### config.mk
export PLATFORM = asap7
export DESIGN_NAME = id_ex_stage_flat
export DESIGN_NICKNAME = d
export VERILOG_FILES = /design/src/rtl/id_ex_stage_if.sv /design/src/rtl/id_ex_stage.sv /design/src/flat_wrapper.sv
export SDC_FILE = /design/constraint.sdc
export NUM_CORES = 1
export LEC_CHECK = 0
export ABC_AREA = 1
export BUFFER_PORTS_ARGS = -buffer_cell BUFx2_ASAP7_75t_R
export CELL_PAD_IN_SITES_DETAIL_PLACEMENT = 1
export CELL_PAD_IN_SITES_GLOBAL_PLACEMENT = 1
export CORE_MARGIN = 1
export CORE_UTILIZATION = 48
export CORNER = TC
export DETAILED_ROUTE_END_ITERATION = 8
export PLACE_DENSITY = 0.85
export SKIP_LAST_GASP = 1
export SYNTH_ARGS = -nofsm -noshare
export SYNTH_HDL_FRONTEND = slang
export SYNTH_SLANG_ARGS = --single-unit
### constraint.sdc
# times in ps, capacitances in fF
create_clock -name clk -period 420 [get_ports clk]
set_input_delay 84 -clock clk [delete_from_list [all_inputs] [get_ports clk]]
set_output_delay 84 -clock clk [all_outputs]
set_load 2 [all_outputs]
### src/rtl/id_ex_stage_if.sv
`default_nettype none
// ============================================================================
// id_ex_stage_if : decode-side inputs and EX-side outputs of the ID/EX stage
// Revision 1.0
// ============================================================================

interface id_ex_stage_if #(
  parameter int DATA_W = 16,
  parameter int REG_AW = 3
);
  logic              id_valid;
  logic [DATA_W-1:0] id_instr;
  logic [3:0]        id_MEM_signals;
  logic [6:0]        id_EX_signals;
  logic [2:0]        id_WB_signals;
  logic              id_flush;
  logic [REG_AW-1:0] id_rs;
  logic [REG_AW-1:0] id_rt;
  logic [REG_AW-1:0] id_rd;
  logic [DATA_W-1:0] id_rs_data;
  logic [DATA_W-1:0] id_rt_data;
  logic              branch_flush;
  logic              id_stall;
  logic              ex_valid;
  logic [3:0]        ex_MEM_signals;
  logic [6:0]        ex_EX_signals;
  logic [2:0]        ex_WB_signals;
  logic [DATA_W-1:0] ex_rs_data;
  logic [DATA_W-1:0] ex_rt_data;
  logic [REG_AW-1:0] ex_rd;
  logic [DATA_W-1:0] ex_imm;

  modport master (
    output id_valid, id_instr, id_MEM_signals, id_EX_signals, id_WB_signals,
           id_flush, id_rs, id_rt, id_rd, id_rs_data, id_rt_data, branch_flush,
    input  id_stall, ex_valid, ex_MEM_signals, ex_EX_signals, ex_WB_signals,
           ex_rs_data, ex_rt_data, ex_rd, ex_imm
  );

  modport slave (
    input  id_valid, id_instr, id_MEM_signals, id_EX_signals, id_WB_signals,
           id_flush, id_rs, id_rt, id_rd, id_rs_data, id_rt_data, branch_flush,
    output id_stall, ex_valid, ex_MEM_signals, ex_EX_signals, ex_WB_signals,
           ex_rs_data, ex_rt_data, ex_rd, ex_imm
  );
endinterface

`default_nettype wire

### src/rtl/id_ex_stage.sv
`default_nettype none
// ============================================================================
// id_ex_stage : ID->EX register with load-use stall, two-word absorb, branch squash
// Revision 1.0
// ============================================================================

module id_ex_stage #(
  parameter int DATA_W = 16,
  parameter int REG_AW = 3
) (
  input  logic         clk,
  input  logic         rst_n,
  id_ex_stage_if.slave bus
);

  typedef enum logic [0:0] {
    RUN      = 1'b0,
    WAIT_IMM = 1'b1
  } state_t;

  state_t            r_state;
  state_t            w_state_nxt;

  logic              r_ex_valid;
  logic [3:0]        r_ex_mem;
  logic [6:0]        r_ex_ex;
  logic [2:0]        r_ex_wb;
  logic [DATA_W-1:0] r_ex_rs_data;
  logic [DATA_W-1:0] r_ex_rt_data;
  logic [REG_AW-1:0] r_ex_rd;
  logic [DATA_W-1:0] r_ex_imm;

  logic              w_ex_valid_nxt;
  logic [3:0]        w_ex_mem_nxt;
  logic [6:0]        w_ex_ex_nxt;
  logic [2:0]        w_ex_wb_nxt;
  logic [DATA_W-1:0] w_ex_rs_data_nxt;
  logic [DATA_W-1:0] w_ex_rt_data_nxt;
  logic [REG_AW-1:0] w_ex_rd_nxt;
  logic [DATA_W-1:0] w_ex_imm_nxt;

  // First word of a two-word instruction, parked until its immediate arrives
  logic [3:0]        r_hold_mem;
  logic [6:0]        r_hold_ex;
  logic [2:0]        r_hold_wb;
  logic [DATA_W-1:0] r_hold_rs_data;
  logic [DATA_W-1:0] r_hold_rt_data;
  logic [REG_AW-1:0] r_hold_rd;

  logic [3:0]        w_hold_mem_nxt;
  logic [6:0]        w_hold_ex_nxt;
  logic [2:0]        w_hold_wb_nxt;
  logic [DATA_W-1:0] w_hold_rs_data_nxt;
  logic [DATA_W-1:0] w_hold_rt_data_nxt;
  logic [REG_AW-1:0] w_hold_rd_nxt;

  logic              w_hazard;
  logic              w_stall;

  // Conservative: both source indices are compared regardless of usage
  assign w_hazard = r_ex_valid & r_ex_mem[3] & r_ex_wb[2] &
                    ((r_ex_rd == bus.id_rs) | (r_ex_rd == bus.id_rt));

  always_comb begin
    w_state_nxt        = r_state;
    w_stall            = 1'b0;
    w_ex_valid_nxt     = 1'b0;
    w_ex_mem_nxt       = '0;
    w_ex_ex_nxt        = '0;
    w_ex_wb_nxt        = '0;
    w_ex_rs_data_nxt   = r_ex_rs_data;
    w_ex_rt_data_nxt   = r_ex_rt_data;
    w_ex_rd_nxt        = r_ex_rd;
    w_ex_imm_nxt       = r_ex_imm;
    w_hold_mem_nxt     = r_hold_mem;
    w_hold_ex_nxt      = r_hold_ex;
    w_hold_wb_nxt      = r_hold_wb;
    w_hold_rs_data_nxt = r_hold_rs_data;
    w_hold_rt_data_nxt = r_hold_rt_data;
    w_hold_rd_nxt      = r_hold_rd;

    case (r_state)
      RUN: begin
        if (bus.branch_flush) begin
          w_state_nxt = RUN;
        end else if (bus.id_valid && w_hazard) begin
          w_stall = 1'b1;
        end else if (bus.id_valid && bus.id_flush) begin
          w_hold_mem_nxt     = bus.id_MEM_signals;
          w_hold_ex_nxt      = bus.id_EX_signals;
          w_hold_wb_nxt      = bus.id_WB_signals;
          w_hold_rs_data_nxt = bus.id_rs_data;
          w_hold_rt_data_nxt = bus.id_rt_data;
          w_hold_rd_nxt      = bus.id_rd;
          w_state_nxt        = WAIT_IMM;
        end else if (bus.id_valid) begin
          w_ex_valid_nxt   = 1'b1;
          w_ex_mem_nxt     = bus.id_MEM_signals;
          w_ex_ex_nxt      = bus.id_EX_signals;
          w_ex_wb_nxt      = bus.id_WB_signals;
          w_ex_rs_data_nxt = bus.id_rs_data;
          w_ex_rt_data_nxt = bus.id_rt_data;
          w_ex_rd_nxt      = bus.id_rd;
          w_ex_imm_nxt     = '0;
        end
      end
      WAIT_IMM: begin
        if (bus.branch_flush) begin
          w_hold_mem_nxt     = '0;
          w_hold_ex_nxt      = '0;
          w_hold_wb_nxt      = '0;
          w_hold_rs_data_nxt = '0;
          w_hold_rt_data_nxt = '0;
          w_hold_rd_nxt      = '0;
          w_state_nxt        = RUN;
        end else if (bus.id_valid) begin
          // The immediate word is raw data, so flush/hazard on it are meaningless
          w_ex_valid_nxt   = 1'b1;
          w_ex_mem_nxt     = r_hold_mem;
          w_ex_ex_nxt      = r_hold_ex;
          w_ex_wb_nxt      = r_hold_wb;
          w_ex_rs_data_nxt = r_hold_rs_data;
          w_ex_rt_data_nxt = r_hold_rt_data;
          w_ex_rd_nxt      = r_hold_rd;
          w_ex_imm_nxt     = bus.id_instr;
          w_state_nxt      = RUN;
        end
      end
      default: begin
        w_state_nxt = RUN;
      end
    endcase
  end

  always_ff @(posedge clk or negedge rst_n) begin
    if (!rst_n) begin
      r_state        <= RUN;
      r_ex_valid     <= 1'b0;
      r_ex_mem       <= '0;
      r_ex_ex        <= '0;
      r_ex_wb        <= '0;
      r_ex_rs_data   <= '0;
      r_ex_rt_data   <= '0;
      r_ex_rd        <= '0;
      r_ex_imm       <= '0;
      r_hold_mem     <= '0;
      r_hold_ex      <= '0;
      r_hold_wb      <= '0;
      r_hold_rs_data <= '0;
      r_hold_rt_data <= '0;
      r_hold_rd      <= '0;
    end else begin
      r_state        <= w_state_nxt;
      r_ex_valid     <= w_ex_valid_nxt;
      r_ex_mem       <= w_ex_mem_nxt;
      r_ex_ex        <= w_ex_ex_nxt;
      r_ex_wb        <= w_ex_wb_nxt;
      r_ex_rs_data   <= w_ex_rs_data_nxt;
      r_ex_rt_data   <= w_ex_rt_data_nxt;
      r_ex_rd        <= w_ex_rd_nxt;
      r_ex_imm       <= w_ex_imm_nxt;
      r_hold_mem     <= w_hold_mem_nxt;
      r_hold_ex      <= w_hold_ex_nxt;
      r_hold_wb      <= w_hold_wb_nxt;
      r_hold_rs_data <= w_hold_rs_data_nxt;
      r_hold_rt_data <= w_hold_rt_data_nxt;
      r_hold_rd      <= w_hold_rd_nxt;
    end
  end

  assign bus.id_stall       = w_stall;
  assign bus.ex_valid       = r_ex_valid;
  assign bus.ex_MEM_signals = r_ex_mem;
  assign bus.ex_EX_signals  = r_ex_ex;
  assign bus.ex_WB_signals  = r_ex_wb;
  assign bus.ex_rs_data     = r_ex_rs_data;
  assign bus.ex_rt_data     = r_ex_rt_data;
  assign bus.ex_rd          = r_ex_rd;
  assign bus.ex_imm         = r_ex_imm;

endmodule

`default_nettype wire

### src/flat_wrapper.sv
// flat-port wrapper written by rule: the top's interface ports become plain ports
module id_ex_stage_flat 
#(
  parameter int DATA_W = 16,
  parameter int REG_AW = 3
)
  (clk, rst_n, bus_id_valid, bus_id_instr, bus_id_MEM_signals, bus_id_EX_signals, bus_id_WB_signals, bus_id_flush, bus_id_rs, bus_id_rt, bus_id_rd, bus_id_rs_data, bus_id_rt_data, bus_branch_flush, bus_id_stall, bus_ex_valid, bus_ex_MEM_signals, bus_ex_EX_signals, bus_ex_WB_signals, bus_ex_rs_data, bus_ex_rt_data, bus_ex_rd, bus_ex_imm);
  id_ex_stage_if #(.DATA_W(DATA_W), .REG_AW(REG_AW)) bus_i ();
  input  logic clk;
  input  logic rst_n;
  input wire logic [$bits(bus_i.id_valid)-1:0] bus_id_valid;
  input wire logic [$bits(bus_i.id_instr)-1:0] bus_id_instr;
  input wire logic [$bits(bus_i.id_MEM_signals)-1:0] bus_id_MEM_signals;
  input wire logic [$bits(bus_i.id_EX_signals)-1:0] bus_id_EX_signals;
  input wire logic [$bits(bus_i.id_WB_signals)-1:0] bus_id_WB_signals;
  input wire logic [$bits(bus_i.id_flush)-1:0] bus_id_flush;
  input wire logic [$bits(bus_i.id_rs)-1:0] bus_id_rs;
  input wire logic [$bits(bus_i.id_rt)-1:0] bus_id_rt;
  input wire logic [$bits(bus_i.id_rd)-1:0] bus_id_rd;
  input wire logic [$bits(bus_i.id_rs_data)-1:0] bus_id_rs_data;
  input wire logic [$bits(bus_i.id_rt_data)-1:0] bus_id_rt_data;
  input wire logic [$bits(bus_i.branch_flush)-1:0] bus_branch_flush;
  output wire logic [$bits(bus_i.id_stall)-1:0] bus_id_stall;
  output wire logic [$bits(bus_i.ex_valid)-1:0] bus_ex_valid;
  output wire logic [$bits(bus_i.ex_MEM_signals)-1:0] bus_ex_MEM_signals;
  output wire logic [$bits(bus_i.ex_EX_signals)-1:0] bus_ex_EX_signals;
  output wire logic [$bits(bus_i.ex_WB_signals)-1:0] bus_ex_WB_signals;
  output wire logic [$bits(bus_i.ex_rs_data)-1:0] bus_ex_rs_data;
  output wire logic [$bits(bus_i.ex_rt_data)-1:0] bus_ex_rt_data;
  output wire logic [$bits(bus_i.ex_rd)-1:0] bus_ex_rd;
  output wire logic [$bits(bus_i.ex_imm)-1:0] bus_ex_imm;
  assign bus_i.id_valid = bus_id_valid;
  assign bus_i.id_instr = bus_id_instr;
  assign bus_i.id_MEM_signals = bus_id_MEM_signals;
  assign bus_i.id_EX_signals = bus_id_EX_signals;
  assign bus_i.id_WB_signals = bus_id_WB_signals;
  assign bus_i.id_flush = bus_id_flush;
  assign bus_i.id_rs = bus_id_rs;
  assign bus_i.id_rt = bus_id_rt;
  assign bus_i.id_rd = bus_id_rd;
  assign bus_i.id_rs_data = bus_id_rs_data;
  assign bus_i.id_rt_data = bus_id_rt_data;
  assign bus_i.branch_flush = bus_branch_flush;
  assign bus_id_stall = bus_i.id_stall;
  assign bus_ex_valid = bus_i.ex_valid;
  assign bus_ex_MEM_signals = bus_i.ex_MEM_signals;
  assign bus_ex_EX_signals = bus_i.ex_EX_signals;
  assign bus_ex_WB_signals = bus_i.ex_WB_signals;
  assign bus_ex_rs_data = bus_i.ex_rs_data;
  assign bus_ex_rt_data = bus_i.ex_rt_data;
  assign bus_ex_rd = bus_i.ex_rd;
  assign bus_ex_imm = bus_i.ex_imm;
  id_ex_stage #(.DATA_W(DATA_W), .REG_AW(REG_AW)) u_core (.clk(clk), .rst_n(rst_n), .bus(bus_i));
endmodule
# Word-level counts from Yosys, hierarchy flattened

Index checks and enable logic that the tools add are counted.

Flip-flop bits (word level): 116

Equality and inequality tests: 10
Mux-type cells: 92
Bitwise operators: 5
Reduce and logical (&&, ||, !) cells: 4

Operator list:

| kind                                           | number |
|---|---|
| two-way mux 16 bit                             | 25 |
| one-hot mux 16 bit (2 select lines)            | 5 |
| two-way mux 7 bit                              | 10 |
| two-way mux 3 bit                              | 19 |
| two-way mux 4 bit                              | 10 |
| one-hot mux 7 bit (2 select lines)             | 2 |
| one-hot mux 3 bit (2 select lines)             | 4 |
| one-hot mux 4 bit (2 select lines)             | 2 |
| != test 2 bit (second input constant)          | 7 |
| two-way mux 1 bit                              | 13 |
| == test 3 bit                                  | 2 |
| AND reduction 6 bit                            | 1 |
| one-hot mux 1 bit (2 select lines)             | 2 |
| AND reduction 4 bit                            | 1 |
| AND 1 bit                                      | 3 |
| logical AND 1 bit                              | 2 |
| != test 2 x 1 -> 1 bit (second input constant) | 1 |
| NOT 1 bit                                      | 1 |
| OR 1 bit                                       | 1 |

# Longest topological paths before layout

Gate-level depths: netlist of run 1.

Depth after elaboration: 7
Mapped depth: 9

# Least setup slack after synthesis of run 1

Ideal clock, no wire load.

Kind: input to output
Start point: input bus_id_rs[2]
End point: output bus_id_stall
Data arrival time: 242.2 ps
Required time: 336.0 ps
Setup slack: 93.8 ps
Stages on the path: 7
Buffers on the path: 2
Path through: XOR2x2 NAND2x1 NOR2x1 OAI21x1 BUFx3 BUFx2 NOR2x1

Cells in the longest elaborated chain, start to end: 7

RTL lines:

| what              | line               | text |
|---|---|---|
| start, declared   | flat_wrapper.sv:17 | `input wire logic [$bits(bus_i.id_rs)-1:0] bus_id_rs;` |
| == test 3 bit     | id_ex_stage.sv:62  | `((r_ex_rd == bus.id_rs) \| (r_ex_rd == bus.id_rt));` |
| OR 1 bit          | id_ex_stage.sv:62  |  |
| AND 1 bit         | id_ex_stage.sv:61  | `assign w_hazard = r_ex_valid & r_ex_mem[3] & r_ex_wb[2] &` |
| logical AND 1 bit | id_ex_stage.sv:86  | `end else if (bus.id_valid && w_hazard) begin` |
| two-way mux 1 bit | id_ex_stage.sv:86  |  |
| two-way mux 1 bit | id_ex_stage.sv:84  | `if (bus.branch_flush) begin` |
| two-way mux 1 bit | id_ex_stage.sv:82  | `case (r_state)` |
| end, declared     | flat_wrapper.sv:23 | `output wire logic [$bits(bus_i.id_stall)-1:0] bus_id_stall;` |

No other way between the ends.

# Final worst setup path of run 1

Start point: register u_core.r_ex_rd[2], in the netlist u_core.bus.ex_rd[2]
End point: output bus_id_stall

Cells in the longest elaborated chain, start to end: 7
Elaborated cells between the ends (all ways): 8

RTL lines:

| what                   | line               | text |
|---|---|---|
| start, declared        | id_ex_stage.sv:30  | `logic [REG_AW-1:0] r_ex_rd;` |
| start signal, assigned | id_ex_stage.sv:160 | `r_ex_rd <= w_ex_rd_nxt;` |
| == test 3 bit          | id_ex_stage.sv:62  |  |
| OR 1 bit (*)           | id_ex_stage.sv:62  |  |
| AND 1 bit (*)          | id_ex_stage.sv:61  |  |
| logical AND 1 bit (*)  | id_ex_stage.sv:86  |  |
| two-way mux 1 bit (*)  | id_ex_stage.sv:86  |  |
| two-way mux 1 bit (*)  | id_ex_stage.sv:84  |  |
| two-way mux 1 bit (*)  | id_ex_stage.sv:82  |  |

Every way passes the cells marked *; elsewhere a longest branch is shown, timed or not.

==> results of run 1 <==
placed cells by master, fill, tap and decap left out, drive strengths merged:
cell type and count:
NAND2 105, BUF 183, OAI21 102, TIEHI 116
NOR2 18, NOR3 1, INV 116, AO21 49
DFFASRHQN 116, AND4 2, OR3 1, XNOR2 3
XOR2 6, NAND3 51, AO22 1, AOI21 2
AND2 52
final timing paths:
kind | startpoint | endpoint | cells past startpoint
worst max-delay path | u_core.bus.ex_rd[2] | bus_id_stall | 6
worst min register to register | u_core.r_hold_rs_data[15] | u_core.r_hold_rs_data[15] | 1
max in group asynchronous | rst_n | u_core.bus.ex_imm[2] | 2
worst min-delay path | rst_n | u_core.r_hold_rs_data[11] | 1
worst max register to register | u_core.r_state | u_core.bus.ex_rs_data[9] | 7
min in group clk | bus_id_EX_signals[6] | u_core.bus.ex_EX_signals[6] | 2
critical path: cells and delay by family, from the launching register on:
family                 cells  cell delay (ps)
AO/OA/AOI/OAI              1               26
flip-flops                 1               76
AND/OR/NAND/NOR            3               48
XOR/XNOR                   1               42
buffers and inverters      1               26
cell usage after synthesis, drive strengths merged, types with 2 or more instances:
| master | instances | area (um2) |
|---|---|---|
| BUF | 45 | 3.82 |
| DFFASRHQN | 116 | 44.0 |
| OAI21 | 102 | 11.9 |
| AO21 | 49 | 4.29 |
| XNOR2 | 3 | 0.481 |
| NAND2 | 105 | 9.19 |
| INV | 110 | 4.81 |
| XOR2 | 6 | 0.962 |
| AND2 | 52 | 4.55 |
| NAND3 | 51 | 8.18 |
| AOI21 | 2 | 0.233 |
| AND4 | 2 | 0.204 |
| NOR2 | 18 | 1.57 |
registers in the layout (all words and copies together) (netlist names):
signal                     count
u_core.bus.ex_rt_data         16
u_core.r_hold_rs_data         16
u_core.r_state                 1
u_core.bus.ex_rs_data         16
u_core.bus.ex_MEM_signals      4
u_core.bus.ex_imm             16
u_core.r_hold_ex               7
u_core.r_hold_rd               3
u_core.r_hold_mem              4
u_core.r_hold_wb               3
u_core.bus.ex_valid            1
u_core.bus.ex_WB_signals       3
u_core.bus.ex_rd               3
u_core.r_hold_rt_data         16
u_core.bus.ex_EX_signals       7
through the flow:
step	std cells	hold slack, ps	worst slack (ps)	total power [W]
finish	1026	11.1	34.3	0.000962
global route	1026	11.2	18.4	0.000995
CTS	1026	16.3	31.6	0.000968
detailed placement	995	56.8	93.0	0.000595
global placement	995	56.4	101	0.000588
floorplan	780	55.0	93.8	0.000524
power by group through the flow:
stage / Clock [W] / Sequential [W] / Combinational [W]
after global routing: 0.000387 / 0.000351 / 0.000257
after global placement: 0 / 0.000351 / 0.000237
after CTS: 0.000376 / 0.000349 / 0.000244
final: 0.000372 / 0.000348 / 0.000242
after detailed placement: 0 / 0.000353 / 0.000242
after floorplan: 0 / 0.000348 / 0.000177
layout make-up:
cell class | instances | area [um2] | area share (%)
clock inverters | 6 | 0.467 | 0.402
clock buffers | 25 | 4.75 | 4.09
multi-input cells | 393 | 41.9 | 36.1
repair buffers | 158 | 12.1 | 10.4
inverters | 110 | 4.83 | 4.16
flip-flops and latches | 116 | 44.0 | 37.9
well taps | 102 | 2.97 | 2.56
tie cells | 116 | 5.07 | 4.37
metal layers:
layer / share of wire (%) / vias up / routed length [um]
M1: - / 2439 / -
M2: 35 / 3633 / 727
M3: 53 / 339 / 1100
M4: 7.5 / 97 / 156
M5: 4.7 / 0 / 98
M6: 0 / 0 / 0
M7: 0 / - / 0
kinds of logic after synthesis:
| family | count (synthesis) | share of synthesized area (%) |
|---|---|---|
| buffers and inverters | 155 | 9.13 |
| other | 1 | 0.0462 |
| AO/OA/AOI/OAI | 154 | 17.5 |
| XOR/XNOR | 9 | 1.53 |
| flip-flops | 116 | 46.5 |
| AND/OR/NAND/NOR | 230 | 25.3 |
==> key figures, run 1 <==
Routing
  • Total number of vias: 6508
  • Final wirelength: 2080 um
  • Vias per inst: 6.34
  • DRC errors left: 0
  • WL/cell: around 2 um
  • Detail Route Antenna Nets: 0
  • Drt first pass iters: 4
  • Starting DRT DRC Count: approximately 160

Logic synthesis
  • Sequential element share of the synthesized area: 46.5%
  • Top FF cell, synth: DFFASRHQNx1
  • Library cells used by synthesis: 20
  • Synth Register Bits: roughly 120
  • Ys Warns: 1
  • Mapped Cells: around 670
  • Mean Syn Cell Area: about 0.14 um2
  • Synth Cell Area: 94.6 um2
  • Asr flop ratio synth: 100%

Timing
  • Max Fclk: ~2600 MHz
  • Clk_skew: between 4 and 5 ps
  • # setup viols final: 0
  • Final Hold Violating Endpoints: 0
  • Slew HR: between 50% and 60%
  • Worst-margin pin slew: 160 ps
  • Unrepaired setup endpoints after global routing: false
  • Total negative slack: 0 ps
  • Min Tclk post-route: between 300 and 400 ps
  • Period utilization: around nine tenths
  • Fin. max-slew vios: 0

Global routing
  • M2 GRT Util: between 20 and 25%
  • Vias in the first global route: 6701
  • Grt M4 use: around 2.7%
  • Pin count of the biggest net entering global routing: 60
  • Tot GR Track Use: between 10% and 20%
  • First-pass GRT wire length: 3410 um
  • Most Crowded Layer GR: M2
  • M3 Usage GRT: a little over a fifth
  • GRT Residual Overflow: 0

Power and ir drop
  • VDD IR max: 2120 uV
  • Net Switching: approximately 0.00031 W
  • Reg power frac: 36.2%
  • Combinational Power Share: about a quarter
  • Power per Cell Area: ~8300 nW/um2
  • Clock group share of total power: between 30% and 40%
  • Static leakage: just under 80 nW
  • Sw frac: 32.4%
  • Internal: 0.000650 W

Layout
  • FILL cells: between 1000 and 1500
  • Finished Cell Area: around 120 um2
  • Share of layout cells above drive strength 1: between 20 and 30%
  • Core Util, Final: 60.3%
  • Area growth from synthesis to layout: 22.8%
  • Nets: 988
  • N_diodes: 0

Die
  • Core Footprint: about 190 um2
  • # IOs: 143
  • Core Rows: between 50 and 60
  • Initial Util: about half
  • Die height: ~16 um
  • Die area: 257 um2
  • Die width: about 16 um

CTS
  • CTS buffer count: 17
  • Root buffer cell: BUFx4
  • CTS tree: done
  • Max clock buf depth: 2
  • Clock H-tree levels: 4
  • Post-CTS sizing: 0
  • CTS Hold Bufs: 0
  • Clock Pin Slew Worst Setup and Hold Paths: ~14 ps
  • # clock sinks: ~120
  • Insertion delay to the later sink of the worst-skew pair: roughly 83 ps
  • Setup bufs post-CTS: 0

Setup path
  • CP peak stage delay: roughly 76 ps
  • Crit path required time: 336 ps
  • CP endpoint kind: primary output
  • Cell breakdown of the critical path: XOR2x2 > NAND2x1 > NOR2x1 > OAI21x1 > NOR2x1 > BUFx2
  • Crit-path slowest cell: DFFASRHQNx1
  • Worst R2R Setup Slack: approximately 96 ps
  • Crit Path Max Fanout: 4
  • Cell mode on critical path: NOR2x1
  • WS Path Type: reg2out
  • Worst EP arrival: between 300 and 400 ps
  • CP startpoint kind: flop

Placement
  • Cell Area, Placed: roughly 110 um2
  • Port Buffers: ~140
  • DPL Wire Length: between 1000 and 1500 um
  • Routability cong.: approximately 0.56

Min path
  • Min-delay worst type: in2async

Status
  • Status: completed

Run
  • Max cap viols: 0
No activity file was read; power rests on OpenSTA's default activity.
==> inputs of run 2 (changes only) <==
- ABC_AREA: 1 -> default
- PLACE_DENSITY: 0.85 -> 0.86
==> key figures, run 2 <==
Timing
  • Clk_skew: 4.99 ps (+0.169 ps)
  • Max Fclk: 2450 MHz (-5.4%)
  • Worst-margin pin slew: 157 ps (-2.71 ps)
  • Final Hold Violating Endpoints: 0 (unchanged)
  • # setup viols final: 0 (unchanged)
  • Slew HR: 51.0% (+0.85 points)
  • Total negative slack: 0 ps (unchanged)
  • Unrepaired setup endpoints after global routing: false
  • Period utilization: 97.1% (+5.2 points)
  • Hold WS: 9.22 ps (-1.89 ps)
  • Min Tclk post-route: 408 ps (+22.0 ps)
  • Fin. max-slew vios: 0 (unchanged)

Logic synthesis
  • Post-synth top area cell: DFFASRHQNx1
  • Asr flop ratio synth: 100% (unchanged)
  • Area share of the leading cell type in the synthesized netlist: 51.0% (+4.5 points)
  • Ys Warns: 1 (unchanged)
  • Mean Syn Cell Area: 0.147 um2 (+3.0%)
  • Most frequent cell after synthesis: INVx1
  • Synth area leaders: DFFASRHQNx1 (51%), AO221x1 (13%), INVx1 (7.0%), AND3x1 (6.6%), AND2x2 (5.2%)
  • Synth Register Bits: 116 (unchanged)
  • Library cells used by synthesis: 22 (+10%)
  • Post-synth top cells: INVx1 (138), DFFASRHQNx1 (116), AO221x1 (74), AND3x1 (65), AND2x2 (51)
  • Sequential element share of the synthesized area: 51.0% (+4.5 points)
  • Mapped Cells: 588 (-12%)
  • Synth Cell Area: 86.2 um2 (-8.9%)
  • Top FF cell, synth: DFFASRHQNx1

Layout
  • Nets: 905 (-8.4%)
  • Share of layout cells above drive strength 1: 33.7% (+6.6 points)
  • Area growth from synthesis to layout: 24.4%
  • N_diodes: 0 (unchanged)
  • Most frequent cells in the layout: BUFx2 (141), INVx1 (137), DFFASRHQNx1 (116), TIEHIx1 (116), AO221x1 (74)
  • Most common cell after layout, fill and taps aside: BUFx2

Routing
  • Detail Route Antenna Nets: 0 (unchanged)
  • Vias per inst: 7.14 (+13%)
  • Total number of vias: 6714 (+3.2%)
  • Starting DRT DRC Count: 290 (+79%)
  • Drt first pass iters: 4 (unchanged)
  • WL/cell: 2.31 um (+14%)
  • DRC errors left: 0 (unchanged)
  • M3 WL: 1140 um (+3.5%)
  • WL M2: 702 um (-3.4%)
  • Detail Route M4 WL: 248 um (+59%)
  • Final wirelength: 2170 um (+4.2%)

Run
  • Max cap viols: 0 (unchanged)

Die
  • # IOs: 143 (unchanged)
  • Core Footprint: 176 um2 (-8.4%)
  • Initial Util: 48.8% (-0.28 points)
  • Die width: 15.4 um (-4.0%)
  • Die area: 237 um2 (-7.8%)
  • Die height: 15.4 um (-4.0%)
  • Core Rows: 49 (-3.9%)

Global routing
  • Pin count of the biggest net entering global routing: 89 (+48%)
  • GRT Residual Overflow: 0 (unchanged)
  • Tot GR Track Use: 11.0% (+0.73 points)
  • First-pass GRT wire length: 3380 um (-0.91%)
  • Vias in the first global route: 6591 (-1.6%)

CTS
  • Clock Pin Slew Worst Setup and Hold Paths: 14 ps (about the same)
  • # clock sinks: 116 (unchanged)
  • Root buffer cell: BUFx4
  • CTS tree: done
  • Setup bufs post-CTS: 0 (unchanged)
  • Max clock buf depth: 2 (unchanged)
  • Post-CTS sizing: 0 (unchanged)
  • Insertion delay to the later sink of the worst-skew pair: 83 ps (about the same)
  • CTS buffer count: 17 (unchanged)
  • CTS Hold Bufs: 0 (unchanged)
  • Clock H-tree levels: 4 (unchanged)

Power and ir drop
  • Net Switching: 0.000316 W (+1.2%)
  • Power per Cell Area: 9710 nW/um2 (+17%)
  • Internal: 0.000725 W (+12%)
  • Combinational Power Share: 26.3% (+1.2 points)
  • VDD IR max: 2880 uV (+36%)
  • Clock group share of total power: 36.3% (-2.4 points)
  • Reg power frac: 37.4% (+1.2 points)
  • Sw frac: 30.3% (-2.1 points)
  • Static leakage: 73.2 nW (-7.9%)

Placement
  • DPL Wire Length: 1430 um (-4.2%)
  • Port Buffers: 142 (unchanged)
  • Routability cong.: 0.542 (-3.0%)

Setup path
  • Crit-path slowest cell: DFFASRHQNx1
  • CP startpoint kind: flop
  • Crit Path Max Fanout: 4 (unchanged)
  • CP top delay family: flip-flops
  • Crit path required time: 336 ps (about the same)
  • CP Buf/Inv Count: 2 (+1)
  • CP endpoint kind: primary output
  • Critical path origin: u_core.bus.ex_rd[2]
  • Cell breakdown of the critical path: XNOR2x1 > OA33x2 > OR4x1 > INVx1 > BUFx2
  • Worst R2R Setup Slack: 75 ps (-21 ps)
  • Worst EP arrival: 324 ps (+22 ps)
  • WS Path Type: reg2out
  • CP peak stage delay: 80 ps (+4 ps)
  • RR Startpoint: u_core.r_state

Min path
  • Min-delay worst type: in2async

Status
  • Status: completed
## run 2: worst register-to-register path, delay by kind of cell (launching register included)
kind	cells	stage delay [ps]
AO/OA/AOI/OAI	2	151
AND/OR/NAND/NOR	1	59
buffers and inverters	1	51
flip-flops	1	63
## run 2: final timing paths
path	endpoint	cells past startpoint
max	bus_id_stall	5
min	u_core.bus.ex_rs_data[10]	1
max reg2reg	u_core.r_hold_rt_data[8]	4
min reg2reg	u_core.bus.ex_WB_signals[2]	1
max in group asynchronous	u_core.bus.ex_rt_data[6]	2
min in group clk	u_core.bus.ex_EX_signals[3]	3
## run 2: layout make-up
| class | instances | area [um2] |
|---|---|---|
| clock buffers | 23 | 4.53 |
| clock inverters | 9 | 0.773 |
| fillers | 1305 | 69.3 |
| inverters | 138 | 6.05 |
| multi-input cells | 284 | 32.0 |
| flip-flops and latches | 116 | 44.0 |
| well taps | 98 | 2.86 |
| tie cells | 116 | 5.07 |
| repair buffers | 156 | 11.9 |
## run 2: cell families after synthesis
logic type             share of synthesized area (%)
other                                         0.0508
AND/OR/NAND/NOR                                 12.8
buffers and inverters                           11.7
flip-flops                                      51.0
XOR/XNOR                                        1.22
AO/OA/AOI/OAI                                   23.1
## run 2: stage by stage
stage,cells,area (um2),worst slack [ps],power [W],utilization (%)
after floorplan,703,91.2,127,0.000590,-
after global placement,906,102,77.6,0.000657,57.6
after detailed placement,906,102,70.7,0.000665,57.6
after CTS,938,107,0.796,0.00104,60.6
after global routing,940,107,0.0921,0.00107,60.7
final,940,107,12.2,0.00104,60.7
## run 2: metal layers
metal	vias up	share of wire [%]	track usage, %
M7	-	0	0
M6	0	0	0
M5	0	3.7	3.24
M4	103	11	3.75
M3	572	52	23.6
M2	3682	32	23.2
M1	2357	-	-
## run 2: power by group through the flow
stage	clock network (W)	logic (W)	registers, W
floorplan	0	0.000199	0.000390
global placement	0	0.000263	0.000394
detailed placement	0	0.000270	0.000396
CTS	0.000380	0.000272	0.000390
global route	0.000391	0.000287	0.000392
finish	0.000378	0.000274	0.000390
==> inputs of run 3 (changes only) <==
- RECOVER_POWER: default -> 50
==> key figures, run 3 (same netlist as run 2, synthesis figures left out) <==
Die
  • Initial Util: 48.8% (unchanged)
  • Core Footprint: 176 um2 (unchanged)
  • Die area: 237 um2 (unchanged)
  • Die width: 15.4 um (unchanged)
  • Die height: 15.4 um (unchanged)
  • Core Rows: 49 (unchanged)
  • # IOs: 143 (unchanged)

Layout
  • Reg area: 44.0 um2 (unchanged)
  • N_diodes: 0 (unchanged)
  • Area growth from synthesis to layout: 24.3% (about the same)
  • FILL cells: 1304 (-0.077%)
  • Core Util, Final: 60.7% (about the same)
  • Most common cell after layout, fill and taps aside: BUFx2
  • Multi-input logic area: 32.0 um2 (unchanged)
  • Share of layout cells above drive strength 1: 33.7% (unchanged)
  • Nets: 905 (unchanged)
  • Most frequent cells in the layout: BUFx2 (144), INVx1 (137), DFFASRHQNx1 (116), TIEHIx1 (116), AO221x1 (74)

Timing
  • Unrepaired setup endpoints after global routing: false
  • Min Tclk post-route: 409 ps (+1.26 ps)
  • # setup viols final: 0 (unchanged)
  • Worst-margin pin slew: 247 ps (+90.3 ps)
  • Total negative slack: 0 ps (unchanged)
  • Period utilization: 97.4% (+0.30 points)
  • Max Fclk: 2440 MHz (-0.31%)
  • Fin. max-slew vios: 0 (unchanged)
  • Final Hold Violating Endpoints: 0 (unchanged)
  • Slew HR: 22.8% (-28 points)
  • Clk_skew: 5.39 ps (+0.405 ps)

Routing
  • WL M2: 680 um (-3.1%)
  • Detail Route M4 WL: 268 um (+8.1%)
  • Detail Route Antenna Nets: 0 (unchanged)
  • Final wirelength: 2170 um (about the same)
  • Vias per inst: 7.15 (+0.15%)
  • Drt first pass iters: 6 (+2)
  • DRC errors left: 0 (unchanged)
  • Starting DRT DRC Count: 296 (+2.1%)
  • WL/cell: 2.30 um (about the same)
  • Total number of vias: 6724 (+0.15%)
  • M3 WL: 1140 um (about the same)

Setup path
  • Crit path required time: 336 ps (about the same)
  • CP peak stage delay: 81 ps (about the same)
  • Crit-path slowest cell: DFFASRHQNx1
  • Worst R2R Setup Slack: 74 ps (about the same)
  • CP startpoint kind: flop
  • WS Path Type: reg2out
  • Worst EP arrival: 325 ps (about the same)
  • CP endpoint kind: primary output
  • Crit Path Max Fanout: 4 (unchanged)
  • Cell breakdown of the critical path: XNOR2x1 > OA33x2 > OR4x1 > INVx1 > BUFx2

Placement
  • Port Buffers: 142 (unchanged)
  • Routability cong.: 0.542 (unchanged)
  • DPL Wire Length: 1430 um (unchanged)

Global routing
  • GRT Residual Overflow: 0 (unchanged)
  • Pin count of the biggest net entering global routing: 89 (unchanged)
  • Tot GR Track Use: 11.0% (unchanged)
  • Vias in the first global route: 6591 (unchanged)
  • First-pass GRT wire length: 3380 um (unchanged)

Power and ir drop
  • Static leakage: 73.0 nW (-0.28%)
  • Power per Cell Area: 9720 nW/um2 (about the same)
  • VDD IR max: 2880 uV (about the same)

CTS
  • # clock sinks: 116 (unchanged)
  • CTS buffer count: 17 (unchanged)
  • Clock Pin Slew Worst Setup and Hold Paths: 16 ps (+2 ps)
  • CTS tree: done
  • Root buffer cell: BUFx4
  • Clock H-tree levels: 4 (unchanged)
  • Insertion delay to the later sink of the worst-skew pair: 83 ps (about the same)
  • Max clock buf depth: 2 (unchanged)

Run
  • Max cap viols: 0 (unchanged)

Min path
  • Min-delay worst type: in2reg

Status
  • Status: completed
## run 3: what timing repair did
| action | in CTS | in global routing |
|---|---|---|
| setup buffers | 0 | 2 |
| endpoints found under the hold margin | 0 | 0 |
| endpoints found under the setup margin | 0 | 1 |
| hold buffers | 0 | 0 |
| resized for setup | 0 | 0 |
## run 3: cell type report
| type | instances | area share [%] |
|---|---|---|
| flip-flops and latches | 116 | 41.1 |
| multi-input cells | 284 | 29.9 |
| repair buffers | 156 | 11.0 |
| inverters | 138 | 5.65 |
| tie cells | 116 | 4.74 |
| clock buffers | 23 | 4.23 |
| well taps | 98 | 2.67 |
| clock inverters | 9 | 0.722 |
## run 3: routing by layer
metal	track usage [%]	vias up	share of wire [%]
M7	0	-	0
M6	0	0	0
M5	3.24	0	3.7
M4	3.75	101	12
M3	23.6	585	52
M2	23.2	3681	31
M1	-	2357	-
## run 3: where the power goes
part,leakage [nW],switching (W),internal (W)
clock,7.63,0.000146,0.000231
combinational,44.8,0.000140,0.000133
sequential,20.6,0.0000294,0.000361
total,73.0,0.000315,0.000725
## run 3: worst max-delay path: cells and delay by family (launching register included)
| kind | cells | cell delay, ps |
|---|---|---|
| and+or+nand+nor | 1 | 41 |
| AOI/OAI and AO/OA | 1 | 51 |
| buffers and inverters | 2 | 35 |
| DFF | 1 | 81 |
| xor gates and xnor gates | 1 | 32 |
## run 3: path summary, 6_finish.rpt
kind                                      start                          end  cells after the start
setup / recovery            u_core.bus.ex_rd[2]                 bus_id_stall                      5
hold / removal             bus_id_EX_signals[3]  u_core.bus.ex_EX_signals[3]                      3
max in group asynchronous                 rst_n  u_core.bus.ex_EX_signals[2]                      2
hold reg to reg             u_core.r_hold_wb[2]  u_core.bus.ex_WB_signals[2]                      1
min in group asynchronous                 rst_n    u_core.bus.ex_rs_data[10]                      1
setup reg to reg                 u_core.r_state    u_core.r_hold_rt_data[11]                      4
## run 3: metrics by stage
| step | instance area [um2] | setup WS [ps] | cells | total power (W) | hold slack [ps] |
|---|---|---|---|---|---|
| detailed placement | 102 | 70.7 | 906 | 0.000665 | 57.5 |
| finish | 107 | 11.0 | 940 | 0.00104 | 19.5 |
| global route | 107 | 0.0921 | 940 | 0.00107 | 15.2 |
| global placement | 102 | 77.6 | 906 | 0.000657 | 56.4 |
| floorplan | 91.2 | 127 | 703 | 0.000590 | 54.8 |
| CTS | 107 | 0.796 | 938 | 0.00104 | 11.4 |
